### src/rtl/syn_m_pkg.sv
// Shared sync-link definitions: transmit FSM state encoding, frame limits and frame payload.
package syn_m_pkg;

  localparam int unsigned MAX_FRAME_BYTES = 4;
  localparam int unsigned LEN_W           = 3;
  localparam int unsigned FRAME_W         = 32;
  localparam int unsigned ST_W            = 4;

  localparam logic [ST_W-1:0] S_IDLE = 4'd0;
  localparam logic [ST_W-1:0] S_LOAD = 4'd1;
  localparam logic [ST_W-1:0] S_FIRE = 4'd2;
  localparam logic [ST_W-1:0] S_WAIT = 4'd3;
  localparam logic [ST_W-1:0] S_NEXT = 4'd4;
  localparam logic [ST_W-1:0] S_DONE = 4'd5;

  typedef struct packed {
    logic [FRAME_W-1:0] data;
    logic [LEN_W-1:0]   len;
  } frame_t;

  // Byte counts above the frame capacity are treated as a full frame.
  function automatic logic [LEN_W-1:0] clamp_len(input logic [LEN_W-1:0] len);
    return (len > LEN_W'(MAX_FRAME_BYTES)) ? LEN_W'(MAX_FRAME_BYTES) : len;
  endfunction

endpackage

### src/rtl/syn_m_rr_arb.sv
// Combinational round-robin pick: first set request searching upward from ptr, wrapping.
module syn_m_rr_arb #(
  parameter int unsigned NREQ  = 2,
  parameter int unsigned IDX_W = (NREQ > 1) ? $clog2(NREQ) : 1
) (
  input  logic [NREQ-1:0]  req,
  input  logic [IDX_W-1:0] ptr,
  output logic [NREQ-1:0]  gnt_c,
  output logic [IDX_W-1:0] idx_c,
  output logic             any_c
);

  localparam int unsigned PW = IDX_W + 1;

  logic [PW-1:0] pos;

  always_comb begin
    gnt_c = '0;
    idx_c = '0;
    any_c = 1'b0;
    pos   = '0;
    for (int unsigned i = 0; i < NREQ; i++) begin
      pos = {1'b0, ptr} + PW'(i);
      if (pos >= PW'(NREQ)) pos = pos - PW'(NREQ);
      if (!any_c && req[pos[IDX_W-1:0]]) begin
        any_c                 = 1'b1;
        idx_c                 = pos[IDX_W-1:0];
        gnt_c[pos[IDX_W-1:0]] = 1'b1;
      end
    end
  end

endmodule

### src/rtl/syn_m_tx_arb.sv
// Round-robin arbiter sharing the byte-serial sync-link TX PHY between NREQ frame sources.
// Optional per-byte done_tx timeout enabled by SYN_M_TX_ARB_TIMEOUT_EN.
module syn_m_tx_arb
  import syn_m_pkg::*;
#(
  parameter int unsigned NREQ    = 2,
  parameter logic [19:0] TIMEOUT = 20'd100000
) (
  input  logic                    clk_sys,
  input  logic                    rst_n,
  input  logic [NREQ-1:0]         req,
  input  logic [FRAME_W*NREQ-1:0] req_data,
  input  logic [LEN_W*NREQ-1:0]   req_len,
  output logic [NREQ-1:0]         gnt,
  output logic [NREQ-1:0]         ack,
  output logic                    fire_tx,
  output logic [7:0]              data_tx,
  input  logic                    done_tx,
  output logic                    busy,
  output logic                    err
);

  localparam int unsigned IDX_W = (NREQ > 1) ? $clog2(NREQ) : 1;
  localparam int unsigned CNT_W = 2;

  logic [ST_W-1:0]    state, state_nx;
  logic [FRAME_W-1:0] shift, shift_nx;
  logic [CNT_W-1:0]   cnt, cnt_nx;
  logic [LEN_W-1:0]   len;
  logic [LEN_W-1:0]   win_len_c;
  logic [IDX_W-1:0]   win, rr;
  logic [NREQ-1:0]    arb_gnt;
  logic [IDX_W-1:0]   arb_idx;
  logic               arb_any;
  logic               to_hit;
  frame_t             win_frame;

  syn_m_rr_arb #(.NREQ(NREQ), .IDX_W(IDX_W)) u_rr_arb (
    .req   (req),
    .ptr   (rr),
    .gnt_c (arb_gnt),
    .idx_c (arb_idx),
    .any_c (arb_any)
  );

  // Frame of the registered winner; only consumed in LOAD.
  always_comb begin
    win_frame = '0;
    for (int unsigned i = 0; i < NREQ; i++) begin
      if (win == IDX_W'(i)) begin
        win_frame.data = req_data[FRAME_W*i +: FRAME_W];
        win_frame.len  = req_len[LEN_W*i +: LEN_W];
      end
    end
  end

  assign win_len_c = clamp_len(win_frame.len);

`ifdef SYN_M_TX_ARB_TIMEOUT_EN
  logic [19:0] tcnt;

  // Cycles spent in WAIT for the current byte.
  always_ff @(posedge clk_sys or negedge rst_n) begin
    if (!rst_n) begin
      tcnt <= '0;
    end else if (state == S_FIRE) begin
      tcnt <= '0;
    end else if (state == S_WAIT) begin
      tcnt <= tcnt + 20'd1;
    end
  end

  assign to_hit = (state == S_WAIT) && !done_tx && (tcnt == TIMEOUT - 20'd1);
`else
  logic unused_timeout;
  assign unused_timeout = ^TIMEOUT;
  assign to_hit         = 1'b0;
`endif

  always_ff @(posedge clk_sys or negedge rst_n) begin
    if (!rst_n) state <= S_IDLE;
    else        state <= state_nx;
  end

  always_comb begin
    state_nx = state;
    shift_nx = shift;
    cnt_nx   = cnt;
    case (state)
      S_IDLE: if (arb_any) state_nx = S_LOAD;
      S_LOAD: begin
        shift_nx = win_frame.data;
        cnt_nx   = '0;
        state_nx = (win_len_c == '0) ? S_DONE : S_FIRE;
      end
      S_FIRE: state_nx = S_WAIT;
      S_WAIT: begin
        if (done_tx) begin
          state_nx = (cnt == CNT_W'(len - LEN_W'(1))) ? S_DONE : S_NEXT;
        end else if (to_hit) begin
          state_nx = S_DONE;
        end
      end
      S_NEXT: begin
        shift_nx = {shift[FRAME_W-9:0], 8'h00};
        cnt_nx   = cnt + CNT_W'(1);
        state_nx = S_FIRE;
      end
      S_DONE:  state_nx = S_IDLE;
      default: state_nx = S_IDLE;
    endcase
  end

  // Datapath and outputs, registered against the next state so they line up with it.
  always_ff @(posedge clk_sys or negedge rst_n) begin
    if (!rst_n) begin
      shift   <= '0;
      cnt     <= '0;
      len     <= '0;
      win     <= '0;
      rr      <= '0;
      gnt     <= '0;
      ack     <= '0;
      fire_tx <= 1'b0;
      data_tx <= 8'h00;
      busy    <= 1'b0;
      err     <= 1'b0;
    end else begin
      shift   <= shift_nx;
      cnt     <= cnt_nx;
      fire_tx <= (state_nx == S_FIRE);
      busy    <= (state_nx != S_IDLE);
      err     <= to_hit;
      ack     <= (state_nx == S_DONE) ? gnt : '0;
      if (state_nx == S_FIRE) data_tx <= shift_nx[FRAME_W-1 -: 8];
      if (state == S_LOAD) len <= win_len_c;
      if (state == S_IDLE && arb_any) begin
        win <= arb_idx;
        gnt <= arb_gnt;
      end else if (state_nx == S_IDLE) begin
        gnt <= '0;
      end
      if (state == S_DONE) begin
        rr <= (win == IDX_W'(NREQ - 1)) ? '0 : win + IDX_W'(1);
      end
    end
  end

endmodule

### config.mk
export PLATFORM = ihp-sg13g2
export DESIGN_NAME = syn_m_tx_arb
export DESIGN_NICKNAME = d
export VERILOG_FILES = /design/src/rtl/syn_m_pkg.sv /design/src/rtl/syn_m_rr_arb.sv /design/src/rtl/syn_m_tx_arb.sv
export SDC_FILE = /design/constraint.sdc
export NUM_CORES = 1
export LEC_CHECK = 0
export BUFFER_PORTS_ARGS = -buffer_cell sg13g2_buf_4
export CELL_PAD_IN_SITES_DETAIL_PLACEMENT = 1
export CELL_PAD_IN_SITES_GLOBAL_PLACEMENT = 2
export CORE_MARGIN = 20
export CORE_UTILIZATION = 34
export CTS_CLUSTER_SIZE = 7
export DETAILED_ROUTE_END_ITERATION = 10
export PLACE_DENSITY_LB_ADDON = 0.1
export SYNTH_ARGS = -nofsm -noshare
export SYNTH_HDL_FRONTEND = slang
export SYNTH_SLANG_ARGS = --single-unit
### constraint.sdc
create_clock -name clk_sys -period 1.2 [get_ports clk_sys]
set_input_delay 0.24 -clock clk_sys [delete_from_list [all_inputs] [get_ports clk_sys]]
set_output_delay 0.24 -clock clk_sys [all_outputs]
set_load 0.005 [all_outputs]
==> results of run 1 <==
[critical path: stages (launching register included)]
cell and delay [ns]:
dfrbpq_1 0.26, buf_2 0.16, mux2_1 0.19, and3_1 0.09
or3_1 0.15, mux2_1 0.11
[per-layer routing]
metal / vias up / track usage (%) / routed length (um)
Metal4: 4 / 0 / 98
Metal3: 29 / 10.8 / 5870
Metal1: 1365 / - / -
Metal5: - / 0 / 9
Metal2: 1127 / 14.7 / 6320
[repair_timing]
item / in CTS / in global routing
hold buffers: 0 / 0
endpoints found under the hold margin: 0 / 0
setup buffers: 0 / 1
setup endpoints to repair: 0 / 16
[power by group]
| group | switching (mW) | internal (mW) | total, mW |
|---|---|---|---|
| Combinational | 1.54 | 1.64 | 3.17 |
| Sequential | 0.272 | 3.70 | 3.97 |
| Clock | 0.389 | 0.280 | 0.669 |
[placed cells by master, fill, tap and decap left out]
cell type,count
nand2_1,17
nor2_2,1
dfrbpq_1,55
mux2_1,34
buf_1,29
o21ai_1,30
buf_4,98
and3_1,9
nor4_2,1
inv_1,31
a21oi_2,2
nand2b_2,1
xnor2_1,1
buf_8,5
nor2b_2,2
nor3_1,9
nand4_1,1
tielo,1
a22oi_1,21
nand3_1,2
a21oi_1,19
nor2_1,9
nand2b_1,2
or3_1,8
a21o_1,1
and2_1,11
xor2_1,1
nor2b_1,3
buf_2,12
or2_1,1
a221oi_1,9
[flip-flops by register name, summed over array words and instances, names as in the netlist, 2 cells and up]
register / count
cnt: 2
shift: 32
data_tx: 8
state: 3
gnt: 2
ack: 2
len: 2
[how the worst max path moves through the flow]
| stage | start | end | cells after the start |
|---|---|---|---|
| 2_1_floorplan | win | data_tx[0] | 5 |
| 3_5_place_dp | state[0] | shift[15] | 6 |
| 3_3_place_gp | state[0] | shift[23] | 6 |
| 6_report | win | data_tx[0] | 5 |
| 4_1_cts | state[0] | shift[15] | 6 |
| 5_1_grt | state[1] | shift[2] | 6 |
[logic make-up after synthesis]
| family | count (synthesis) |
|---|---|
| AO/OA/AOI/OAI | 82 |
| XOR/XNOR | 2 |
| buffers and inverters | 52 |
| flip-flops | 55 |
| multiplexers | 34 |
| other | 1 |
| AND/OR/NAND/NOR | 77 |
[area by class of cell]
cell class / instances / share of cell area [%]
clock buffer: 9 / 1.88
inverter: 30 / 2.34
clock inverter: 1 / 0.0782
timing repair buffer: 135 / 24.8
multi-input combinational: 195 / 32.1
sequential: 55 / 38.7
tie: 1 / 0.104
==> run metrics, run 1 <==
Worst Tran Pin Value=0.269 ns; cell area after synthesis=5310 sq um; H-tree levels=3; clock root cell=buf_4; Die ar.=27200 sq um; final hold vios=0; Cell Area, Placed=6820 sq um; core box area=15100 sq um; DP HPWL=10.1 mm; fin crit share=90.7%; Max Freq=918 MHz; ANT cells=0; Slew HR=89.3%; # DRC=0; clock buffer depth=2; Final Util=46.1%; Setup TNS Final=0 ns; critical path class=flip-flop to flip-flop; first-pass GRT wire length=19.1 mm; Vias/cell=5.93; compound-cell area share of the yosys netlist=15.9%; drt first-iter violations=96; Layout Nets=502; post-route cell area=6960 sq um; starting density of the core=35.2%; Overall Power=7.81 mW; # resized after CTS=0; GPL Wtd Cong=0.544; type of the worst min-delay path=primary input to flip-flop; Register-to-Register Path Depth=5; Cell Count Post-Placement=415; DR vias=2525; final hold slack=0.202 ns; number of port buffers=88; Global Route Usage Sum=6.26%; Avg Cell Area, Syn=17.5 sq um; cell count after synthesis=303; CTS tree=built; largest family of logic cells by synthesized area=compound AO/OA/AOI/OAI gates; CP arrival=1.21 ns; Clock transition at path regs=0.05 ns; Die Span X=165 um; share of cells above drive strength 1=28.6%; Critical Path RT=1.32 ns; pins over their fanout limit=0; outcome=finished, final reports clean; Avg WL per Cell=28.9 um; Tapcells=0; hold path startpoint=req[1]; gr ovfl total=0; Post-synth top cells=dfrbpq_1 (55), mux2_1 (34), inv_1 (30), o21ai_1 (30), a22oi_1 (21); Die Ht=165 um; Leak=519 nW; R2R Path Start=win; xor/xnor cell area share of the yosys netlist=0.546%; Worst R2R End=data_tx[0]; number of global-route vias before repair=2854; WL final=12.3 mm; Top FF cell, synth=dfrbpq_1; Power Density=1120 nW/um^2; CP Launch Type=flip-flop; Slew Viols, Final=0; Simple-Gate Fraction of Synth Area=14.0%; Worst-Skew Late Latency=0.24 ns; area occupied by multi-input gates=2230 sq um; Filler cells=1027; RSZ-0062 raised after global routing=no; number of CTS-inserted buffers=9; Max Clock Skew=0.00465 ns; first-pass detailed-route iteration total=4; area growth from synthesis to layout=31.0%; Top Ports=90; initial antenna violation count=0; Distinct cells, synth=31; crit path time final=1.09 ns; MaxCap Viol Count=0; Area contributors post-synth=dfrbpq_1 (51%), mux2_1 (12%), o21ai_1 (5.1%); Place WS=0.0769 ns; number of nets with antenna violations after routing=0; Hold Path Depth=3; syn_nets=378; Seq cells post-synth=55; row count=32; pin count of the biggest net entering global routing=9; Setup Viol. Count Final=0; sequential area share after synthesis=50.7%; post-synth top area cell=dfrbpq_1; Synth top area share=50.7%; Hold Path End=win; final setup margin=0.111 ns; fin cells=426; most common cell in the synthesized netlist=dfrbpq_1; sequential cell area=2690 sq um; multiplexer share of the synthesized area=11.6%; crit path max fanout=5; CTS Sinks=55; VDD IR max=19.3 mV; yosys warns=1; crit end category=flip-flop; worst reg-to-reg setup slack=0.11 ns
(Power assumes the default switching activity.)
==> inputs of run 2 (changes only) <==
--- a/config.mk
+++ b/config.mk
@@ -13,6 +13,7 @@
 export CTS_CLUSTER_SIZE = 7
 export DETAILED_ROUTE_END_ITERATION = 10
 export PLACE_DENSITY_LB_ADDON = 0.1
+export REMOVE_ABC_BUFFERS = 1
 export SYNTH_ARGS = -nofsm -noshare
 export SYNTH_HDL_FRONTEND = slang
 export SYNTH_SLANG_ARGS = --single-unit
==> run 2 against run 1 <==
Compared with the run above: power about the same; register-to-register slack got worse by 0.02 ns; cell count decreased by 0.23%; critical path type unchanged; largest cell class unchanged; largest power group unchanged; highest routed layer is now Metal4.
==> run metrics, run 2 (synthesis results as in run 1) <==
outcome=finished, final reports clean; type of the worst min-delay path=primary input to flip-flop; R2R Path Start=state[0]; CP peak stage delay=0.22 ns (-0.04 ns); Crit path max-delay family=simple AND/OR/NAND/NOR gates; Die Span X=165 um (unchanged); number of port buffers=88 (unchanged); core box area=15100 sq um (unchanged); RSZ-0062 raised after global routing=no; number of flip-flops in the largest register=32 (unchanged); Avg WL per Cell=28.2 um (-2.2%); pins over their fanout limit=0 (unchanged); biggest regs=shift x32, data_tx x8, state x3; clock root cell=buf_4; Vias/cell=5.81 (-1.9%); Max Clock Skew=0.0106 ns (+0.00595 ns); crit path time final=1.11 ns (+0.0221 ns); DR vias=2471 (-2.1%); area growth from synthesis to layout=31.8%; Slew Viols, Final=0 (unchanged); hold path startpoint=req[1]; initial antenna violation count=0 (unchanged); Slew HR=89.8% (+0.55 points); WL final=12.0 mm (-2.4%); # DRC=0 (unchanged); pin count of the biggest net entering global routing=9 (unchanged); Die Ht=165 um (unchanged); critical path, cell by cell=nor2b_2 -> and2_1 -> buf_4 -> buf_1 -> a22oi_1 -> o21ai_1; number of CTS-inserted buffers=9 (unchanged); Critical Path RT=1.30 ns (-0.02 ns); CP Launch Type=flip-flop; Max Freq=900 MHz (-2.0%); Die ar.=27200 sq um (unchanged); Layout Nets=501 (-0.20%); first-pass detailed-route iteration total=4 (unchanged); Final Util=46.4% (+0.28 points); Cell Count Post-Placement=414 (-0.24%); clock buffer depth=2 (unchanged); Setup TNS Final=0 ns (unchanged); final setup margin=0.0890 ns (-0.0221 ns); Worst R2R End=shift[8]; CTS tree=built; share of cells above drive strength 1=28.7% (+0.067 points); Tapcells=0 (unchanged); row count=32 (unchanged); Hold Path Depth=3 (unchanged); ANT cells=0 (unchanged); MaxCap Viol Count=0 (unchanged); Top Ports=90 (unchanged); final hold vios=0 (unchanged); H-tree levels=3 (unchanged); starting density of the core=35.2% (unchanged); Cell Area, Placed=6860 sq um (+0.59%); crit end category=flip-flop; Worst-Skew Late Latency=0.24 ns (about the same); fin crit share=92.6% (+1.8 points); CP max-delay cell=dfrbpq_1; most frequent cells in the layout=buf_4 (99), dfrbpq_1 (54), mux2_1 (34); fin cells=425 (-0.23%); commonest non-fill, non-tap cell in the layout=buf_4; Setup Viol. Count Final=0 (unchanged); Register-to-Register Path Depth=6 (+1); Biggest register=shift; number of nets with antenna violations after routing=0 (unchanged); first-pass GRT wire length=18.8 mm (-1.3%); CTS Sinks=55 (unchanged); Hold Path End=win; DP HPWL=10.0 mm (-0.44%); crit path max fanout=7 (+2); CP arrival=1.21 ns (about the same); Clock transition at path regs=0.06 ns (about the same); worst path bufs/invs=2 (+1); cts hold-fix bufs=0 (unchanged); VDD IR max=13.6 mV (-30%); gr ovfl total=0 (unchanged); Leak=517 nW (-0.35%); Place WS=0.0365 ns (-0.0403 ns); drt first-iter violations=86 (-10%); number of global-route vias before repair=2836 (-0.63%); post-route cell area=7010 sq um (+0.60%); Global Route Usage Sum=6.16% (-0.092 points); Power Density=1110 nW/um^2 (-0.64%); critical path class=flip-flop to flip-flop; Worst Tran Pin Value=0.255 ns (-0.0139 ns); GPL Wtd Cong=0.545 (+0.26%); worst reg-to-reg setup slack=0.09 ns (-0.02 ns)
run 2: cell count changes in the layout (fill, tap and decap cells not counted), sizes merged:
cell / change
buf: -1
run 2: how the worst max path moves through the flow:
| stage | start | to | slack, ns | depth (start not counted) |
|---|---|---|---|---|
| 2_1_floorplan | state[2] | data_tx[0] | -0.35 | 4 |
| 3_3_place_gp | win | shift[7] | 0.08 | 6 |
| 3_5_place_dp | win | shift[5] | 0.04 | 6 |
| 4_1_cts | win | shift[5] | 0.004 | 6 |
| 5_1_grt | state[0] | shift[15] | 0.0007 | 5 |
| 6_report | state[0] | shift[8] | 0.09 | 6 |
run 2: layout make-up:
class	instances	area [sq um]
Clock inverter	1	5.44
Tie cell	1	7.26
Sequential cell	55	2700
Inverter	30	163
Multi-Input combinational cell	195	2230
Timing Repair Buffer	134	1770
Clock buffer	9	131
Fill cell	1021	8090
run 2: worst register-to-register path, stage by stage (launching register included):
cell and delay, ns:
dfrbpq_1 0.22, nor2b_2 0.21, and2_1 0.18, buf_4 0.14
buf_1 0.10, a22oi_1 0.08, o21ai_1 0.05
run 2: routing by layer:
metal	GRT usage, %	wire length [um]	up-vias
Metal1	-	-	1349
Metal2	14.8	6330	1112
Metal3	10.3	5630	10
Metal4	0	42	0
Metal5	0	0	-
run 2: per-stage QoR:
step	hold slack [ns]	power (mW)
2_1_floorplan	0.264	5.78
3_3_place_gp	0.273	7.13
3_5_place_dp	0.279	7.23
4_1_cts	0.172	7.90
5_1_grt	0.169	8.34
6_report	0.181	7.81
run 2: repair_timing:
action                     4_1_cts  5_1_grt
setup endpoints to repair        0       28
resized for setup                0        2
setup buffers                    0        1
run 2: report_power, final:
part	internal, mW	switching (mW)
clock	0.279	0.380
sequential	3.70	0.274
combinational	1.67	1.51
total	5.65	2.16
==> inputs of run 3 (changes only) <==
--- a/config.mk
+++ b/config.mk
@@ -13,6 +13,7 @@
 export CTS_CLUSTER_SIZE = 7
 export DETAILED_ROUTE_END_ITERATION = 10
 export PLACE_DENSITY_LB_ADDON = 0.1
+export RECOVER_POWER = 100
 export REMOVE_ABC_BUFFERS = 1
 export SYNTH_ARGS = -nofsm -noshare
 export SYNTH_HDL_FRONTEND = slang
==> run 3 against run 2 <==
Compared with the run above: first-iteration DRC count shrank 5.8%; maximum frequency increased by 0.31%; register-to-register slack barely moved; combinational power fell by 2%; wire length hardly changed; worst hold slack about the same; cell area shrank 0.73%; critical path type unchanged; largest power group unchanged.
==> run metrics, run 3 (synthesis results as in run 1) <==
first-pass GRT wire length=18.8 mm (unchanged); Setup Viol. Count Final=0 (unchanged); pins over their fanout limit=0 (unchanged); Slew Viols, Final=0 (unchanged); Worst Tran Pin Value=0.257 ns (+0.00228 ns); fin cells=425 (unchanged); Die ar.=27200 sq um (unchanged); Max Clock Skew=0.0101 ns (-0.000515 ns); GRT Metal3 Usage=10.3% (unchanged); core box area=15100 sq um (unchanged); CTS Sinks=55 (unchanged); CTS tree=built; Cell Count Post-Placement=414 (unchanged); Max Freq=903 MHz (+0.31%); number of global-route vias before repair=2836 (unchanged); CP Launch Type=flip-flop; DP HPWL=10.0 mm (unchanged); RSZ-0062 raised after global routing=no; first-pass detailed-route iteration total=4 (unchanged); drt first-iter violations=81 (-5.8%); number of nets with antenna violations after routing=0 (unchanged); post-route cell area=6950 sq um (-0.73%); WL final=12.0 mm (about the same); starting density of the core=35.2% (unchanged); Metal2 Use GR=14.8% (unchanged); VDD IR max=13.2 mV (-2.8%); clock buffer depth=2 (unchanged); Worst-Skew Late Latency=0.24 ns (about the same); ANT cells=0 (unchanged); Global Route Usage Sum=6.16% (unchanged); clock root cell=buf_4; Die Span X=165 um (unchanged); Clock transition at path regs=0.06 ns (about the same); gr ovfl total=0 (unchanged); commonest non-fill, non-tap cell in the layout=buf_4; row count=32 (unchanged); number of flip-flops in the largest register=32 (unchanged); cts hold-fix bufs=0 (unchanged); number of port buffers=88 (unchanged); Vias/cell=5.82 (about the same); biggest regs=shift x32, data_tx x8, state x3; Power Density=1110 nW/um^2 (-0.18%); final hold vios=0 (unchanged); GPL Wtd Cong=0.545 (unchanged); area growth from synthesis to layout=30.9%; Overall Power=7.74 mW (-0.90%); Layout Nets=501 (unchanged); Top Ports=90 (unchanged); Cell Area, Placed=6860 sq um (unchanged); Slew HR=89.7% (-0.091 points); Setup TNS Final=0 ns (unchanged); crit path max fanout=7 (unchanged); H-tree levels=3 (unchanged); pin count of the biggest net entering global routing=9 (unchanged); initial antenna violation count=0 (unchanged); Die Ht=165 um (unchanged); Avg WL per Cell=28.2 um (about the same); Critical Path RT=1.30 ns (about the same); # DRC=0 (unchanged); outcome=finished, final reports clean; Biggest register=shift; type of the worst min-delay path=primary input to flip-flop; Leak=516 nW (-0.18%); MaxCap Viol Count=0 (unchanged); crit end category=flip-flop; most frequent cells in the layout=buf_4 (84), dfrbpq_1 (54), buf_1 (35); critical path class=flip-flop to flip-flop; most used routing layer=Metal2; Tapcells=0 (unchanged); final hold slack=0.181 ns (+0.000419 ns); DR vias=2473 (+0.081%); GR Util Metal4=0% (unchanged); crit path time final=1.11 ns (-0.00349 ns); share of cells above drive strength 1=23.8% (-4.9 points); fin crit share=92.3% (-0.29 points); number of CTS-inserted buffers=9 (unchanged); CP arrival=1.21 ns (about the same)
[run 3: worst paths after layout]
kind,startpoint,to,slack (ns),cells past startpoint
min reg2reg,shift[1],shift[1],0.29,2
max,state[0],shift[8],0.09,6
min in group asynchronous,rst_n,fire_tx,0.31,1
min,req[1],win,0.18,3
max reg2reg,state[0],shift[8],0.09,6
max in group asynchronous,rst_n,shift[6],0.37,3
[run 3: where the power goes]
part	switching [mW]	total, mW	internal [mW]
logic	1.50	3.12	1.62
registers	0.259	3.96	3.70
clock network	0.379	0.659	0.279
[run 3: repair_timing]
action                     CTS  global route
setup buffers                0             1
resized for setup            0             2
setup endpoints to repair    0            28
[run 3: final cells by class]
cell class                      count  area (sq um)
Clock inverter                      1          5.44
Multi-Input combinational cell    195          2230
Tie cell                            1          7.26
Fill cell                        1027          8140
Inverter                           30           163
Sequential cell                    55          2700
Clock buffer                        9           131
Timing Repair Buffer              134          1720
[run 3: critical path, cell delays in order (launching register included)]
cell      delay, ns
dfrbpq_1       0.21
or2_1          0.13
nor2_1         0.17
buf_1          0.21
buf_8          0.12
a22oi_1        0.08
o21ai_1        0.05
[run 3: per-layer routing]
metal,vias to the layer above,wire [um]
Metal2,1114,6360
Metal4,0,48
Metal5,-,0
Metal3,11,5590
Metal1,1348,-
[run 3: metrics by stage]
stage / util [%] / worst slack [ns]
after floorplan: - / -0.351
after global placement: 45.4 / 0.0817
after detailed placement: 45.4 / 0.0365
after CTS: 46.3 / 0.00396
after global routing: 46.1 / 0.00131
final: 46.1 / 0.0925
